===== src/rtl/vec_mag_rr_arbiter.sv =====
// Round-robin front end sharing one vec_mag_top stream pipeline between N_REQ requesters.
// Define VEC_ARB_PKT_LOCK_EN to hold the grant for a whole packet (until tlast).
module vec_mag_rr_arbiter #(
    parameter int COORD_WIDTH = 8,
    parameter int N_REQ       = 4,
    parameter int TAG_DEPTH   = 8,
    localparam int DW         = 4 * COORD_WIDTH,
    localparam int ID_W       = $clog2(N_REQ),
    localparam int CW         = $clog2(TAG_DEPTH + 1)
) (
    input  logic                clk,
    input  logic                rst_n,
    input  logic [N_REQ*DW-1:0] req_tdata,
    input  logic [N_REQ-1:0]    req_tvalid,
    input  logic [N_REQ-1:0]    req_tlast,
    output logic [N_REQ-1:0]    req_tready,
    output logic [DW-1:0]       core_s_tdata,
    output logic                core_s_tvalid,
    output logic                core_s_tlast,
    input  logic                core_s_tready,
    input  logic [DW-1:0]       core_m_tdata,
    input  logic                core_m_tvalid,
    input  logic                core_m_tlast,
    output logic                core_m_tready,
    output logic [DW-1:0]       rsp_tdata,
    output logic                rsp_tvalid,
    output logic                rsp_tlast,
    output logic [ID_W-1:0]     rsp_tdest,
    input  logic                rsp_tready,
    output logic [CW-1:0]       inflight_o,
    output logic                orphan_err_o
);

    localparam int AW = (TAG_DEPTH > 1) ? $clog2(TAG_DEPTH) : 1;

    logic [ID_W-1:0] rr_ptr;
    logic [ID_W-1:0] search_id;
    logic            search_hit;
    logic [ID_W-1:0] gnt_id;
    logic            gnt_valid;

    logic [ID_W-1:0] tag_mem [TAG_DEPTH];
    logic [AW-1:0]   wr_ptr;
    logic [AW-1:0]   rd_ptr;
    logic [CW-1:0]   count;
    logic            fifo_full;
    logic            fifo_empty;
    logic            push;
    logic            pop;
    logic            orphan;

    function automatic logic [ID_W-1:0] next_id(input logic [ID_W-1:0] id);
        return (id == ID_W'(N_REQ - 1)) ? '0 : id + 1'b1;
    endfunction

    function automatic logic [AW-1:0] next_ptr(input logic [AW-1:0] ptr);
        return (ptr == AW'(TAG_DEPTH - 1)) ? '0 : ptr + 1'b1;
    endfunction

    // Scan from the highest offset down so the requester nearest rr_ptr wins.
    always_comb begin
        int              idx;
        logic [ID_W-1:0] cand;
        search_hit = 1'b0;
        search_id  = rr_ptr;
        idx        = 0;
        cand       = '0;
        for (int k = N_REQ - 1; k >= 0; k--) begin
            idx = int'(rr_ptr) + k;
            if (idx >= N_REQ) idx = idx - N_REQ;
            cand = ID_W'(idx);
            if (req_tvalid[cand]) begin
                search_hit = 1'b1;
                search_id  = cand;
            end
        end
    end

`ifdef VEC_ARB_PKT_LOCK_EN
    typedef enum logic {IDLE, LOCKED} lock_state_t;
    lock_state_t     state;
    logic [ID_W-1:0] lock_id;

    assign gnt_id    = (state == LOCKED) ? lock_id : search_id;
    assign gnt_valid = (state == LOCKED) ? req_tvalid[lock_id] : search_hit;

    always_ff @(posedge clk or negedge rst_n) begin
        if (!rst_n) begin
            state   <= IDLE;
            lock_id <= '0;
            rr_ptr  <= '0;
        end else if (push) begin
            if (core_s_tlast) begin
                state  <= IDLE;
                rr_ptr <= next_id(gnt_id);
            end else begin
                state   <= LOCKED;
                lock_id <= gnt_id;
            end
        end
    end
`else
    assign gnt_id    = search_id;
    assign gnt_valid = search_hit;

    always_ff @(posedge clk or negedge rst_n) begin
        if (!rst_n) begin
            rr_ptr <= '0;
        end else if (push) begin
            rr_ptr <= next_id(gnt_id);
        end
    end
`endif

    assign fifo_full  = (count == CW'(TAG_DEPTH));
    assign fifo_empty = (count == '0);

    // Valid/ready outputs are gated by rst_n so they drop as soon as reset asserts.
    assign core_s_tvalid = rst_n & gnt_valid & ~fifo_full;
    assign core_s_tdata  = req_tdata[int'(gnt_id)*DW +: DW];
    assign core_s_tlast  = req_tlast[gnt_id];
    assign push          = core_s_tvalid & core_s_tready;

    always_comb begin
        req_tready         = '0;
        req_tready[gnt_id] = push;
    end

    assign rsp_tvalid    = rst_n & core_m_tvalid & ~fifo_empty;
    assign rsp_tdest     = tag_mem[rd_ptr];
    assign rsp_tdata     = core_m_tdata;
    assign rsp_tlast     = core_m_tlast;
    assign core_m_tready = rst_n & (fifo_empty | rsp_tready);
    assign pop           = rsp_tvalid & rsp_tready;
    assign orphan        = rst_n & core_m_tvalid & fifo_empty;

    always_ff @(posedge clk) begin
        if (push) tag_mem[wr_ptr] <= gnt_id;
    end

    always_ff @(posedge clk or negedge rst_n) begin
        if (!rst_n) begin
            wr_ptr       <= '0;
            rd_ptr       <= '0;
            count        <= '0;
            orphan_err_o <= 1'b0;
        end else begin
            if (push) wr_ptr <= next_ptr(wr_ptr);
            if (pop)  rd_ptr <= next_ptr(rd_ptr);
            if (push && !pop)      count <= count + 1'b1;
            else if (pop && !push) count <= count - 1'b1;
            if (orphan) orphan_err_o <= 1'b1;
        end
    end

    assign inflight_o = count;

endmodule


===== config.mk =====
export PLATFORM = ihp-sg13g2
export DESIGN_NAME = vec_mag_rr_arbiter
export DESIGN_NICKNAME = d
export VERILOG_FILES = /design/src/rtl/vec_mag_rr_arbiter.sv
export SDC_FILE = /design/constraint.sdc
export NUM_CORES = 1
export LEC_CHECK = 0
export BUFFER_PORTS_ARGS = -buffer_cell sg13g2_buf_2
export CORE_UTILIZATION = 27
export CTS_BUF_LIST = sg13g2_buf_8 sg13g2_buf_16
export CTS_CLUSTER_DIAMETER = 40
export DETAILED_ROUTE_END_ITERATION = 12
export HOLD_SLACK_MARGIN = 0.06
export PLACE_DENSITY_LB_ADDON = 0.08
export SETUP_SLACK_MARGIN = 0.5
export SYNTH_ARGS = -nofsm -noshare
export SYNTH_HDL_FRONTEND = slang
export SYNTH_SLANG_ARGS = --single-unit

===== constraint.sdc =====
create_clock -name clk -period 2.45 [get_ports clk]
set_input_delay 0.49 -clock clk [delete_from_list [all_inputs] [get_ports clk]]
set_output_delay 0.49 -clock clk [all_outputs]
set_load 0.02 [all_outputs]

===== ihp-sg13g2_excerpts/config.mk =====
# From ihp-sg13g2/config.mk (excerpt)
# A value set with ?= is a default, which the design's own settings replace.
export DONT_USE_CELLS += \
sg13g2_lgcp_1 \
sg13g2_sighold \
sg13g2_slgcp_1 \
sg13g2_dfrbp_2
export MIN_ROUTING_LAYER    ?= Metal2
export MAX_ROUTING_LAYER    ?= Metal5

===== ihp-sg13g2_excerpts/tech.lef =====
# From ihp-sg13g2/lef/sg13g2_tech.lef (excerpt)
LAYER Metal2
  TYPE ROUTING ;
  DIRECTION VERTICAL ;
  PITCH 0.48 ;
  WIDTH 0.20 ;
END Metal2
LAYER Metal3
  TYPE ROUTING ;
  DIRECTION HORIZONTAL ;
  PITCH 0.42 ;
  WIDTH 0.20 ;
END Metal3
LAYER Metal4
  TYPE ROUTING ;
  DIRECTION VERTICAL ;
  PITCH 0.48 ;
  WIDTH 0.20 ;
END Metal4
LAYER Metal5
  TYPE ROUTING ;
  DIRECTION HORIZONTAL ;
  PITCH 0.42 ;
  WIDTH 0.20 ;
END Metal5
# From ihp-sg13g2/lef/sg13g2_stdcell.lef (excerpt)
SITE CoreSite
  CLASS CORE ;
  SIZE 0.48 BY 3.78 ;
END CoreSite

===== ihp-sg13g2_excerpts/setRC.tcl =====
# From ihp-sg13g2/setRC.tcl (excerpt)
# kohm/um and pF/um, for estimates until the routed wires are extracted.
set_layer_rc -layer Metal2 -resistance 2.53519E-03 -capacitance 1.69121E-04
set_layer_rc -layer Metal3 -resistance 1.54329E-03 -capacitance 1.82832E-04
set_layer_rc -layer Metal4 -resistance 6.31424E-04 -capacitance 1.66454E-04
set_layer_rc -layer Metal5 -resistance 6.84051E-04 -capacitance 8.57431E-05
set_wire_rc -signal -resistance 2.07259E-03 -capacitance 1.73072E-04
set_wire_rc -clock -resistance 2.48603E-03 -capacitance 1.44812E-04

===== ihp-sg13g2_excerpts/cells.lib =====
/* Parts of the Liberty data used for synthesis and timing (excerpt, values as in the source).
   Cells: for some kinds of gate, the type with the most total area after synthesis of the first
   run. It also covers part of the worst setup path after synthesis of the first run. Some of that
   path's arcs have their delay table, with only the index points near the path's slews and loads.
   Of an arc's conditions, only those that set its delay on the path are kept. Everything else is
   left out. */
/* ihp-sg13g2/lib/sg13g2_stdcell_typ_1p20V_25C.lib */
library (sg13g2_stdcell_typ_1p20V_25C) {
  delay_model : table_lookup;
  capacitive_load_unit (1,pf);
  leakage_power_unit : "1pW";
  time_unit : "1ns";
  voltage_unit : "1V";
  input_threshold_pct_fall : 50;
  input_threshold_pct_rise : 50;
  nom_temperature : 25;
  nom_voltage : 1.2;
  output_threshold_pct_fall : 50;
  output_threshold_pct_rise : 50;
  slew_lower_threshold_pct_fall : 20;
  slew_lower_threshold_pct_rise : 20;
  slew_upper_threshold_pct_fall : 80;
  slew_upper_threshold_pct_rise : 80;
  operating_conditions (sg13g2_stdcell_typ_1p20V_25C) {
    process : 1;
    temperature : 25;
    voltage : 1.2;
  }
  lu_table_template (TIMING_DELAY_7x7ds1) {
    variable_1 : input_net_transition;
    variable_2 : total_output_net_capacitance;
  }
  cell (sg13g2_buf_1) {
    area : 7.2576;
    cell_leakage_power : 110.317;
    pin (X) {
      direction : "output";
      function : "A";
    }
    pin (A) {
      direction : "input";
      capacitance : 0.00226339;
    }
  }
  cell (sg13g2_buf_2) {
    area : 9.072;
    pin (X) {
      direction : "output";
      function : "A";
      timing () {
        related_pin : "A";
        timing_sense : positive_unate;
        timing_type : combinational;
        cell_rise (TIMING_DELAY_7x7ds1) {
          index_1 ("0.0186, 0.0966, 0.174");
          index_2 ("0.0468, 0.078, 0.1296");
          values ( \
            "0.126202, 0.169967, 0.241918", \
            "0.164723, 0.20844, 0.280341", \
            "0.190429, 0.234213, 0.306203" \
          );
        }
      }
    }
    pin (A) {
      direction : "input";
      capacitance : 0.00261926;
    }
  }
  cell (sg13g2_dfrbpq_1) {
    area : 48.9888;
    cell_leakage_power : 510.516;
    pin (Q) {
      direction : "output";
      function : "IQ";
    }
    pin (CLK) {
      direction : "input";
      capacitance : 0.00276968;
    }
    pin (D) {
      direction : "input";
      capacitance : 0.00141962;
    }
    pin (RESET_B) {
      direction : "input";
      capacitance : 0.00508666;
    }
    ff (IQ,IQN) {
      clear : "RESET_B'";
      clocked_on : "CLK";
      next_state : "D";
    }
  }
  cell (sg13g2_mux4_1) {
    area : 38.1024;
    cell_leakage_power : 464.975;
    pin (X) {
      direction : "output";
      function : "(A0*(!S0*!S1))+(A1*(S0*!S1))+(A2*(!S0*S1))+(A3*(S0*S1))";
      timing () {
        related_pin : "S0";
        timing_sense : negative_unate;
        timing_type : combinational;
        when : "(A2 * !A3 * S1)";
        cell_fall (TIMING_DELAY_7x7ds1) {
          index_1 ("0.0966, 0.174, 0.3294, 0.6408");
          index_2 ("0.001, 0.0234");
          values ( \
            "0.234428, 0.315231", \
            "0.259685, 0.3404", \
            "0.296848, 0.377372", \
            "0.352369, 0.433161" \
          );
        }
      }
    }
    pin (A0) {
      direction : "input";
      capacitance : 0.0027824;
    }
    pin (A1) {
      direction : "input";
      capacitance : 0.00275974;
    }
    pin (A2) {
      direction : "input";
      capacitance : 0.00278105;
    }
    pin (A3) {
      direction : "input";
      capacitance : 0.00284281;
    }
    pin (S0) {
      direction : "input";
      capacitance : 0.00824878;
    }
    pin (S1) {
      direction : "input";
      capacitance : 0.00501805;
    }
  }
  cell (sg13g2_nand2_1) {
    area : 7.2576;
    pin (Y) {
      direction : "output";
      function : "!(A*B)";
      timing () {
        related_pin : "A";
        timing_sense : negative_unate;
        timing_type : combinational;
        cell_rise (TIMING_DELAY_7x7ds1) {
          index_1 ("0.0186, 0.0966, 0.174");
          index_2 ("0.001, 0.0234");
          values ( \
            "0.022718, 0.0868603", \
            "0.0437056, 0.129513", \
            "0.0541793, 0.163308" \
          );
        }
      }
    }
    pin (A) {
      direction : "input";
      capacitance : 0.00288593;
    }
    pin (B) {
      direction : "input";
      capacitance : 0.00297812;
    }
  }
  cell (sg13g2_nand3b_1) {
    area : 12.7008;
    pin (Y) {
      direction : "output";
      function : "!(!A_N*B*C)";
      timing () {
        related_pin : "A_N";
        timing_sense : positive_unate;
        timing_type : combinational;
        cell_rise (TIMING_DELAY_7x7ds1) {
          index_1 ("0.0186, 0.0966, 0.174");
          index_2 ("0.001, 0.0234");
          values ( \
            "0.0549079, 0.1195", \
            "0.088347, 0.153572", \
            "0.109583, 0.17525" \
          );
        }
      }
    }
    pin (A_N) {
      direction : "input";
      capacitance : 0.00222256;
    }
    pin (B) {
      direction : "input";
      capacitance : 0.00297309;
    }
    pin (C) {
      direction : "input";
      capacitance : 0.00298984;
    }
  }
  cell (sg13g2_nand4_1) {
    area : 10.8864;
    pin (Y) {
      direction : "output";
      function : "!(A*B*C*D)";
      timing () {
        related_pin : "D";
        timing_sense : negative_unate;
        timing_type : combinational;
        cell_fall (TIMING_DELAY_7x7ds1) {
          index_1 ("0.0186, 0.0966, 0.174");
          index_2 ("0.001, 0.0234, 0.039");
          values ( \
            "0.0829563, 0.26089, 0.383439", \
            "0.108794, 0.289985, 0.412895", \
            "0.1265, 0.313436, 0.436884" \
          );
        }
      }
    }
    pin (A) {
      direction : "input";
      capacitance : 0.00287103;
    }
    pin (B) {
      direction : "input";
      capacitance : 0.00301034;
    }
    pin (C) {
      direction : "input";
      capacitance : 0.00302907;
    }
    pin (D) {
      direction : "input";
      capacitance : 0.00299934;
    }
  }
  cell (sg13g2_nor2_1) {
    area : 7.2576;
    cell_leakage_power : 82.9235;
    pin (Y) {
      direction : "output";
      function : "!(A+B)";
    }
    pin (A) {
      direction : "input";
      capacitance : 0.00304068;
    }
    pin (B) {
      direction : "input";
      capacitance : 0.00291906;
    }
  }
  cell (sg13g2_xnor2_1) {
    area : 14.5152;
    cell_leakage_power : 194.767;
    pin (Y) {
      direction : "output";
      function : "!(A^B)";
    }
    pin (A) {
      direction : "input";
      capacitance : 0.00562179;
    }
    pin (B) {
      direction : "input";
      capacitance : 0.00508831;
    }
  }
}

; ---- The excerpt's cells in the synthesized netlist of the first run
[synth_cell_usage]
columns = cell, count, total_area_um2
row1 = dfrbpq_1, 29, 1420.7
row2 = mux4_1, 37, 1409.8
row3 = buf_1, 41, 297.6
row4 = xnor2_1, 10, 145.2
row5 = nor2_1, 11, 79.8
row6 = nand4_1, 6, 65.3
row7 = nand2_1, 7, 50.8
row8 = buf_2, 5, 45.4
row9 = nand3b_1, 1, 12.7
row10 = other types (23), 69, 901.7
row11 = total, 216, 4428.9

; ---- Slew, load and delay along the worst setup path after synthesis of the first run
; Ideal clock, no wire load.
[synth_launch]
path_kind = input -> output
port_arrival_ns = 0.4900
[synth_arcs]
columns = cell, pins, edge_in_out, in_slew_ns, load_pF, cell_delay_ns
row1 = nand3b_1, A_N -> Y, rise -> rise, 0.0000, 0.0031, 0.0530
row2 = nand4_1, D -> Y, rise -> fall, 0.0428, 0.0059, 0.1300
row3 = nand2_1, A -> Y, fall -> rise, 0.1029, 0.0027, 0.0511
row4 = buf_2, A -> X, rise -> rise, 0.0387, 0.0594, 0.1539
row5 = buf_2, A -> X, rise -> rise, 0.1297, 0.0983, 0.2478
row6 = mux4_1, S0 -> X, rise -> fall, 0.2084, 0.0200, 0.3364
[synth_path_end]
arrival_time_ns = 1.4621
t_required_ns = 1.9600
slack_ns = 0.4979

==> results by group, run 1 <==
Status
  – Status: complete, no violations

Yosys
  – Most used DFF post-synth: dfrbpq_1
  – Register area share after synthesis: 0.321
  – Largest area contributor in the netlist: dfrbpq_1
  – Gate Count Post-Synth: 216
  – Number of library cell types mapped by synthesis: 32
  – Cell area after synthesis: 4430 µm²
  – Syn Area/Cell: 20.5 µm²
  – Top cells by area, synth: dfrbpq_1 32%, mux4_1 32%, mux2_1 7.8%
  – Top-area cell type share of the netlist area: 0.321
  – Synthesis-stage register bit count: 29
  – YS warnings: 1

Timing
  – Final setup TNS: 0 ps
  – Relative slew slack: 0.891
  – Fmax: ~0.5 GHz
  – Worst Skew: around 1.5 ps
  – Period utilization: 0.799
  – Max-fanout violation count: 0
  – Final setup fails: 0
  – Minimum clock period: roughly 2000 ps
  – Max Slew Vio Count: 0
  – Slew @ Worst Pin: 273 ps
  – Final Hold Viols: 0
  – RSZ-0062 raised after global routing: true

Placement
  – DP Wirelength: between 10000 and 15000 µm
  – Placed Instances: roughly 390
  – Port bufs: around 190
  – Placer Congestion: 0.671
  – Placed inst area: 6000 µm²

Cells and area
  – Final Instance Count excl. Fillers: 425
  – Area occupied by multi-input gates: 2590 µm²
  – Number of fill cells: 971
  – Register Area: ~1400 µm²
  – # diodes: 0
  – Finished Cell Area: 6930 µm²
  – Area Growth Syn to Fin: 56.5%
  – Layout Nets: 598
  – Share of layout cells above drive strength 1: 0.541

Hold path
  – HP Start: orphan_err_o$_DFFE_PN0P_
  – Hold Path Class: register to register

Floorplan
  – DIE WIDTH: 163 µm
  – Tapcell Cnt: 0
  – # IOs: roughly 250
  – Die Y: about 160 µm
  – FP Rows: 33
  – Die area: 26600 µm²
  – Core area: 15900 µm²
  – Initial cell density of the core: 0.278

Clocking
  – Root buf cell: buf_8
  – CTS clock-pin slew for the worst setup and hold paths: 20 ps
  – Htree depth: 3
  – Clock latency on the worst-skew pair: 170 ps
  – CTS Buf Count: 9
  – Clk buf depth: 2
  – CTS tree: built
  – CTS sink cnt: 29

Power
  – Leakage power: 621 nW
  – Power Internal: approximately 2.3 mW
  – Sequential power share: 0.323
  – Combinational fraction of design power: 0.553
  – Clock power share: 0.124
  – Sw Ratio: 0.296
  – Peak supply drop: approximately 2.7 mV
  – Overall Power: 3.32 mW
  – Cell area power density: 478 nW/µm²
  – Psw: 980 µW

Global routing
  – GRT overflow: 0
  – Initial antenna violation count: 0
  – Largest net degree at the start of global routing: 9
  – Total Routing Usage GR: 0.0715
  – First-pass GRT wire length: approximately 20000 µm
  – Vias in the first global route: 2657

Setup path
  – Origin of the critical flop-to-flop path: inflight_o[1]$_DFFE_PN0P_
  – WP data required: 1960 ps
  – CP startpoint: req_tvalid[2]
  – CP startpoint kind: input port
  – Critical path class: input port to output port
  – CP arrival: 1470 ps
  – CP Capture Type: output port
  – Critical Path Fanout Max: 8

Route
  – Routed Metal4 length: 93 µm
  – DRC viols: 0
  – Metal3 routed WL: 6460 µm
  – First-pass DRT Iterations: 4
  – Initial DRC count: 73
  – Vias per Instance: 5.44
  – Vias: between 2k and 2.5k
  – WL Metal2: 7780 µm
  – Mean routed wirelength per cell: between 30 and 40 µm
  – Final wirelength: 14300 µm
  – Routed Antenna Nets: 0

Job
  – Max Cap Viol: 0
## repair_timing
| item | CTS | global route |
|---|---|---|
| hold buffers | 0 | 0 |
| setup buffers | 12 | 9 |
| setup endpoints to repair | 37 | 37 |
| pin swaps | 3 | 6 |
| resized for setup | 36 | 28 |
| endpoints found under the hold margin | 0 | 0 |
## worst max-delay path, cell delays in order
cell and delay (ps):
buf_16 60, nor2b_2 80, o21ai_1 190, nand2_2 110
buf_8 120, buf_16 90, mux4_1 210, buf_2 110
## metrics by stage
stage	hold slack, ps	utilization	setup slack (ps)
after floorplan	286	-	498
after global placement	270	0.377	302
after detailed placement	274	0.377	301
after CTS	281	0.414	484
after global routing	296	0.435	424
final	276	0.435	493
## synthesized netlist by cell type (3+ instances only)
master / number
buf_1: 41
mux4_1: 37
dfrbpq_1: 29
mux2_1: 19
nor2_1: 11
xnor2_1: 10
nand2_1: 7
inv_1: 6
nand4_1: 6
a21oi_1: 5
buf_2: 5
nand2b_1: 5
o21ai_1: 5
and2_1: 4
and3_1: 3
or4_1: 3
## path summary, 6_finish.rpt
kind,end,slack (ps),cells after the start
max,core_s_tdata[1],490,8
min,orphan_err_o$_DFFE_PN0P_,280,2
max reg2reg,tag_mem[7][1]$_DFFE_PP_,950,7
min reg2reg,orphan_err_o$_DFFE_PN0P_,280,2
max in group asynchronous,inflight_o[3]$_DFFE_PN0P_,1450,3
min in group asynchronous,orphan_err_o$_DFFE_PN0P_,540,1
## power by group through the flow
stage	clock [mW]	sequential, mW	combinational [mW]
after floorplan	0	1.03	1.16
after global placement	0	1.08	1.54
after detailed placement	0	1.08	1.54
after CTS	0.421	1.08	1.71
after global routing	0.446	1.10	1.95
final	0.410	1.07	1.83
## routing by layer
layer	track usage	vias to the layer above	share of wire
Metal5	0	-	0.00028
Metal4	0.00155	2	0.0065
Metal3	0.121	37	0.45
Metal2	0.168	1021	0.54
Metal1	-	1251	-
## cell usage in the layout (no fill, tap or decap)
cell	n
buf_2	185
buf_4	3
a22oi_1	2
tiehi	16
xnor2_1	10
nand3b_1	1
mux2_1	19
or3_1	1
a21oi_1	4
buf_1	21
buf_16	8
dfrbpq_1	29
or4_2	1
nand3_1	2
mux4_1	37
or2_1	1
and2_1	4
nor2_2	3
or4_1	3
buf_8	22
and3_1	3
nand2_1	5
o21ai_1	5
nor4_2	1
nor2b_1	1
inv_1	9
a221oi_1	2
nor3_2	2
nand2b_1	5
nor2_1	9
nand2_2	3
a21oi_2	1
nor2b_2	1
nand4_1	6
## kinds of logic after synthesis
group	synth area share
multiplexers	0.396
buffers and inverters	0.100
AND/OR/NAND/NOR	0.116
flip-flops	0.321
AO/OA/AOI/OAI	0.0319
XOR/XNOR	0.0328
other	0.00164
## sequential cells by signal (all words and copies together) (netlist names)
| name | count |
|---|---|
| tag_mem | 16 |
| inflight_o | 4 |
| rd_ptr | 3 |
| wr_ptr | 3 |
| rr_ptr | 2 |
| orphan_err_o | 1 |
## layout make-up
type,count,share of cell area
clock buffer,9,0.0306
sequential,29,0.205
clock inverter,3,0.00236
tie,16,0.0168
timing repair buffer,230,0.367
inverter,6,0.00471
multi-input combinational,132,0.373
Power figures use the tool's default switching activity.
==> inputs of run 2 (changes only) <==
Settings changed: ABC_AREA set to 1.
Clock period 2.45 ns to 2.1 ns, I/O delays scaled along.
==> results by group, run 2 <==
Status
  – Status: complete, no violations

Cells and area
  – Area Growth Syn to Fin: 57.8%
  – Most frequent cells in the layout: 159 x buf_2, 87 x nor2b_1, 61 x buf_8, 59 x nor2_2, 47 x nand2_2
  – Largest register by flop count: tag_mem
  – # diodes: 0 (unchanged)
  – Layout Nets: 901 (+51%)
  – Largest register FFs: 16 (unchanged)
  – Fin util: 0.435 (about the same)
  – Share of layout cells above drive strength 1: 0.545 (+0.00415)
  – Most common cell after layout, fill and taps aside: buf_2
  – Number of fill cells: 1362 (+40%)

Yosys
  – Largest area contributor in the netlist: dfrbpq_1
  – Register area share after synthesis: 0.246 (-0.0743)
  – Synthesis-stage register bit count: 29 (unchanged)
  – Syn Area/Cell: 11.3 µm² (-45%)
  – YS warnings: 1 (unchanged)
  – Most frequent cell after synthesis: nor2b_1
  – Cell area after synthesis: 5760 µm² (+30%)
  – Commonest cells post-synth: 103 x nor2b_1, 99 x nor2_1, 77 x nand2_1
  – Most used DFF post-synth: dfrbpq_1
  – Gate Count Post-Synth: 511 (+140%)
  – Top-area cell type share of the netlist area: 0.246 (-0.0743)
  – Number of library cell types mapped by synthesis: 31 (-3.1%)
  – Top cells by area, synth: dfrbpq_1 25%, nor2b_1 16%, nor2_1 12%

Setup path
  – CP Capture Type: output port
  – WP data required: 1680 ps (-280 ps)
  – Worst path top cell family by delay: simple AND/OR/NAND/NOR gates
  – Most used cell, CP: buf_8
  – Critical path class: register to output port
  – Critical Path Fanout Max: 8 (unchanged)
  – Critical path cell sequence: xnor2_1 -> and2_2 -> nor2_2 -> nand2_2 -> nand3_1 -> nand3_1 -> buf_8 -> buf_8 -> nor2b_1 -> nor2_1 -> nand2_2 -> buf_8
  – Flop-to-flop setup slack: 680 ps (-270 ps)
  – Stages on worst setup path: 12 (+4)
  – Max stage delay on crit path: 230 ps (+20 ps)
  – Reg2reg end: tag_mem[1][0]$_DFFE_PP_
  – CP arrival: 1560 ps (+90 ps)
  – Setup crit end: core_s_tdata[30]
  – Origin of the critical flop-to-flop path: rr_ptr[1]$_DFFE_PN0P_
  – Buffers & Inverters on Critical Path: 3 (-1)
  – Worst Reg-to-Reg Cells: 10 (+3)
  – CP startpoint kind: register
  – CP startpoint: rr_ptr[1]$_DFFE_PN0P_
  – Critical-path top delay cell: dfrbpq_2

Placement
  – DP Wirelength: 14900 µm (+23%)
  – Placer Congestion: 0.593 (-12%)
  – Port bufs: 187 (unchanged)

Clocking
  – Htree depth: 3 (unchanged)
  – Clock latency on the worst-skew pair: 170 ps (about the same)
  – CTS Buf Count: 9 (unchanged)
  – Root buf cell: buf_8
  – CTS clock-pin slew for the worst setup and hold paths: 20 ps (about the same)
  – CTS sink cnt: 29 (unchanged)
  – Clk buf depth: 2 (unchanged)
  – CTS tree: built

Route
  – Routed Antenna Nets: 0 (unchanged)
  – Vias: 3569 (+54%)
  – Vias per Instance: 4.90 (-9.8%)
  – Initial DRC count: 159 (+120%)
  – DRC viols: 0 (unchanged)
  – First-pass DRT Iterations: 4 (unchanged)
  – Final wirelength: 17700 µm (+23%)
  – Mean routed wirelength per cell: 24.3 µm (-28%)

Hold path
  – Hold Path Class: register to register

Global routing
  – First-pass GRT wire length: 26000 µm (+28%)
  – Largest net degree at the start of global routing: 9 (unchanged)
  – Metal3 GRT Util: 0.107 (-0.0145)
  – Grt Metal2 use: 0.181 (+0.0130)
  – Vias in the first global route: 3765 (+42%)
  – GRT overflow: 0 (unchanged)
  – Total Routing Usage GR: 0.0701 (-0.00149)
  – GRT Metal4 Usage: 0.000818 (-0.000733)
  – Initial antenna violation count: 0 (unchanged)
  – Grt peak-use layer: Metal2

Floorplan
  – Die area: 32800 µm² (+23%)
  – Tapcell Cnt: 0 (unchanged)
  – Initial cell density of the core: 0.276 (-0.00216)
  – # IOs: 254 (unchanged)
  – Core area: 20900 µm² (+31%)
  – DIE WIDTH: 181 µm (+11%)
  – Die Y: 181 µm (+11%)
  – FP Rows: 38 (+15%)

Timing
  – Final Hold Viols: 0 (unchanged)
  – Fmax: 0.505 GHz
  – Period utilization: 0.943
  – Max-fanout violation count: 0 (unchanged)
  – Worst Skew: 1.70 ps (+0.182 ps)
  – Final setup fails: 0 (unchanged)
  – Slew @ Worst Pin: 327 ps (+54.2 ps)
  – RSZ-0062 raised after global routing: true
  – Minimum clock period: between 1500 and 2000 ps
  – Relative slew slack: 0.869 (-0.0216)
  – Max Slew Vio Count: 0 (unchanged)

Job
  – Max Cap Viol: 0 (unchanged)
==> run 2: timing repair <==
item                       4_1_cts  5_1_grt
resized for setup              104       62
pin swaps                       44       44
hold buffers                     0        0
setup endpoints to repair       40       55
setup buffers                   20        4
==> run 2: worst reg2reg max path, delay by kind of cell, from the launching register on <==
family / cells / stage delay [ps]
XOR/XNOR: 1 / 190
buffers and inverters: 3 / 310
AND/OR/NAND/NOR: 5 / 480
AO/OA/AOI/OAI: 1 / 80
flip-flops: 1 / 230
==> run 2: worst min path at each step <==
stage,cells after the start,start,to,slack (ps)
finish,2,orphan_err_o$_DFFE_PN0P_,orphan_err_o$_DFFE_PN0P_,290
global route,2,orphan_err_o$_DFFE_PN0P_,orphan_err_o$_DFFE_PN0P_,300
CTS,2,orphan_err_o$_DFFE_PN0P_,orphan_err_o$_DFFE_PN0P_,280
detailed placement,2,orphan_err_o$_DFFE_PN0P_,orphan_err_o$_DFFE_PN0P_,280
global placement,2,orphan_err_o$_DFFE_PN0P_,orphan_err_o$_DFFE_PN0P_,280
floorplan,2,tag_mem[1][1]$_DFFE_PP_,tag_mem[1][1]$_DFFE_PP_,280
==> run 2: per-layer routing <==
metal   part of all wire  vias to the layer above  wire [µm]
Metal5                 0                        -          0
Metal4            0.0075                        0        133
Metal3              0.41                       31       7270
Metal2              0.58                     1563      10300
Metal1                 -                     1975          -
==> run 2: cells by family after synthesis <==
| group | count (synthesis) | synth area share |
|---|---|---|
| and+or+nand+nor | 344 | 0.510 |
| AOI/OAI and AO/OA | 36 | 0.0614 |
| DFF | 29 | 0.246 |
| buffers and inverters | 89 | 0.149 |
| muxes | 2 | 0.00630 |
| other | 1 | 0.00126 |
| xor gates and xnor gates | 10 | 0.0252 |
==> run 2: final cells by class <==
type | count | area (µm²) | area share
clock buffer | 9 | 212 | 0.0233
clock inverter | 3 | 16.3 | 0.00180
inverter | 33 | 201 | 0.0221
multi-input combinational | 392 | 3940 | 0.434
sequential | 29 | 1420 | 0.157
tie | 16 | 116 | 0.0128
timing repair buffer | 246 | 3180 | 0.350
==> run 2: metrics by stage <==
stage               instance area [µm²]  cells  setup TNS (ps)  hold slack [ps]  setup slack, ps
floorplan                          6090    526               0              280              396
global placement                   7480    692               0              275              106
detailed placement                 7480    692               0              281             73.6
CTS                                8750    724               0              283              136
global route                       9100    728           -4.58              304            -4.58
finish                             9100    728               0              286              121
Power of run 2 is left out: the tool's default activity adds up to more than one toggle a clock period on the data nets, which glitch-free logic cannot reach.
==> inputs of run 3 (changes only) <==
Settings changed: ABC_AREA 1 to not set.
==> results by group, run 3 (synthesis results as in run 1) <==
Floorplan
  – DIE WIDTH: 163 µm (-10%)
  – Die Y: 163 µm (-10%)
  – Core area: 15900 µm² (-24%)
  – Die area: 26600 µm² (-19%)
  – FP Rows: 33 (-13%)
  – Initial cell density of the core: 0.278 (+0.00216)
  – Tapcell Cnt: 0 (unchanged)
  – # IOs: 254 (unchanged)

Setup path
  – CP Capture Type: output port
  – CP arrival: 1380 ps (-180 ps)
  – WP data required: 1680 ps (about the same)
  – CP startpoint kind: input port
  – Critical path class: input port to output port
  – Critical Path Fanout Max: 6 (-2)

Timing
  – Fmax: 0.555 GHz (+9.8%)
  – Worst Skew: 2.25 ps (+0.551 ps)
  – Minimum clock period: 1800 ps (-177 ps)
  – RSZ-0062 raised after global routing: true
  – Max-fanout violation count: 0 (unchanged)
  – Final Hold Viols: 0 (unchanged)
  – WHS: 275 ps (-10.1 ps)
  – Slew @ Worst Pin: 271 ps (-56.3 ps)
  – Max Slew Vio Count: 0 (unchanged)
  – Relative slew slack: 0.892 (+0.0224)
  – Final setup TNS: 0 ps (unchanged)
  – Period utilization: 0.858 (-0.0842)
  – Final setup fails: 0 (unchanged)
  – Final Worst Setup Slack: 297 ps (+177 ps)

Power
  – Peak supply drop: approximately 4.5 mV
  – Overall Power: about 3.8 mW
  – Cell area power density: 554 nW/µm²
  – Leakage power: around 620 nW

Cells and area
  – Finished Cell Area: 6820 µm² (-25%)
  – Share of layout cells above drive strength 1: 0.542 (-0.00288)
  – Largest register FFs: 16 (unchanged)
  – Fin util: 0.428 (-0.00727)
  – # diodes: 0 (unchanged)
  – Number of fill cells: 996 (-27%)
  – Largest register by flop count: tag_mem
  – Register Area: 1420 µm² (-0.13%)
  – Most common cell after layout, fill and taps aside: buf_2
  – Final Instance Count excl. Fillers: 424 (-42%)
  – Layout Nets: 597 (-34%)
  – Most frequent cells in the layout: 184 x buf_2, 37 x mux4_1, 28 x dfrbpq_1, 23 x buf_1, 22 x buf_8
  – Area occupied by multi-input gates: 2590 µm² (-34%)
  – Area Growth Syn to Fin: 54.0%

Route
  – Initial DRC count: 80 (-50%)
  – Final wirelength: 13700 µm (-22%)
  – Vias per Instance: 5.43 (+11%)
  – Vias: 2301 (-36%)
  – Routed Antenna Nets: 0 (unchanged)
  – DRC viols: 0 (unchanged)
  – First-pass DRT Iterations: 4 (unchanged)
  – Mean routed wirelength per cell: 32.4 µm (+33%)

Global routing
  – GRT overflow: 0 (unchanged)
  – Grt Metal2 use: 0.159 (-0.0228)
  – First-pass GRT wire length: 19600 µm (-25%)
  – GRT Metal4 Usage: 0.00172 (+0.000906)
  – Metal3 GRT Util: 0.118 (+0.0118)
  – Total Routing Usage GR: 0.0686 (-0.00141)
  – Largest net degree at the start of global routing: 9 (unchanged)
  – Grt peak-use layer: Metal2
  – Vias in the first global route: 2648 (-30%)
  – Initial antenna violation count: 0 (unchanged)

Placement
  – Placer Congestion: 0.630 (+6.2%)
  – Placed Instances: 391 (-43%)
  – Port bufs: 187 (unchanged)
  – Placed inst area: 6050 µm² (-19%)
  – Post-Place Worst Slack: 119 ps (+45.6 ps)
  – DP Wirelength: 11800 µm (-21%)

Clocking
  – CTS sink cnt: 29 (unchanged)
  – CTS clock-pin slew for the worst setup and hold paths: 20 ps (about the same)
  – Clk buf depth: 2 (unchanged)
  – Root buf cell: buf_8
  – CTS tree: built
  – Clock latency on the worst-skew pair: 170 ps (about the same)
  – Htree depth: 3 (unchanged)
  – CTS Buf Count: 9 (unchanged)

Status
  – Status: complete, no violations

Job
  – Max Cap Viol: 0 (unchanged)

Hold path
  – Hold Path Class: register to register
[run 3: final timing paths]
check	startpoint	endpoint	slack (ps)	depth (start not counted)
worst max-delay path	req_tvalid[3]	req_tready[3]	300	12
min in group asynchronous	rst_n	rr_ptr[1]$_DFFE_PN0P_	490	1
worst min register to register	orphan_err_o$_DFFE_PN0P_	orphan_err_o$_DFFE_PN0P_	280	2
worst max register to register	inflight_o[1]$_DFFE_PN0P_	tag_mem[3][0]$_DFFE_PP_	720	7
max in group asynchronous	rst_n	inflight_o[2]$_DFFE_PN0P_	1200	3
worst min-delay path	orphan_err_o$_DFFE_PN0P_	orphan_err_o$_DFFE_PN0P_	280	2
[run 3: final cells by class]
type | instances | area share
Multi-Input combinational cell | 132 | 0.380
Tie cell | 16 | 0.0170
Sequential cell | 29 | 0.209
Clock inverter | 3 | 0.00239
Inverter | 6 | 0.00479
Clock buffer | 9 | 0.0311
Timing Repair Buffer | 229 | 0.356
[run 3: power by group]
group,internal (mW),switching [mW]
sequential,1.09,0.162
combinational,1.25,0.799
clock,0.317,0.159
total,2.66,1.12
[run 3: routing by layer]
metal	wire length [µm]	share of wire	up-vias
Metal5	0	0	-
Metal1	-	-	1250
Metal4	51	0.0037	0
Metal3	6460	0.47	22
Metal2	7210	0.53	1029
[run 3: critical path: stages]
cell and delay [ps]:
buf_16 50, nand3b_1 70, nand4_1 160, buf_1 100, buf_1 70, buf_1 70
buf_1 70, buf_1 70, buf_1 60, buf_1 70, a21oi_2 80, buf_8 90
[run 3: what timing repair did]
| item | 4_1_cts | 5_1_grt |
|---|---|---|
| cloned | 0 | 0 |
| setup buffers | 19 | 2 |
| gates resized for setup | 35 | 6 |
| endpoints found under the setup margin | 37 | 37 |
| pin swaps | 4 | 3 |
| hold buffers | 0 | 0 |
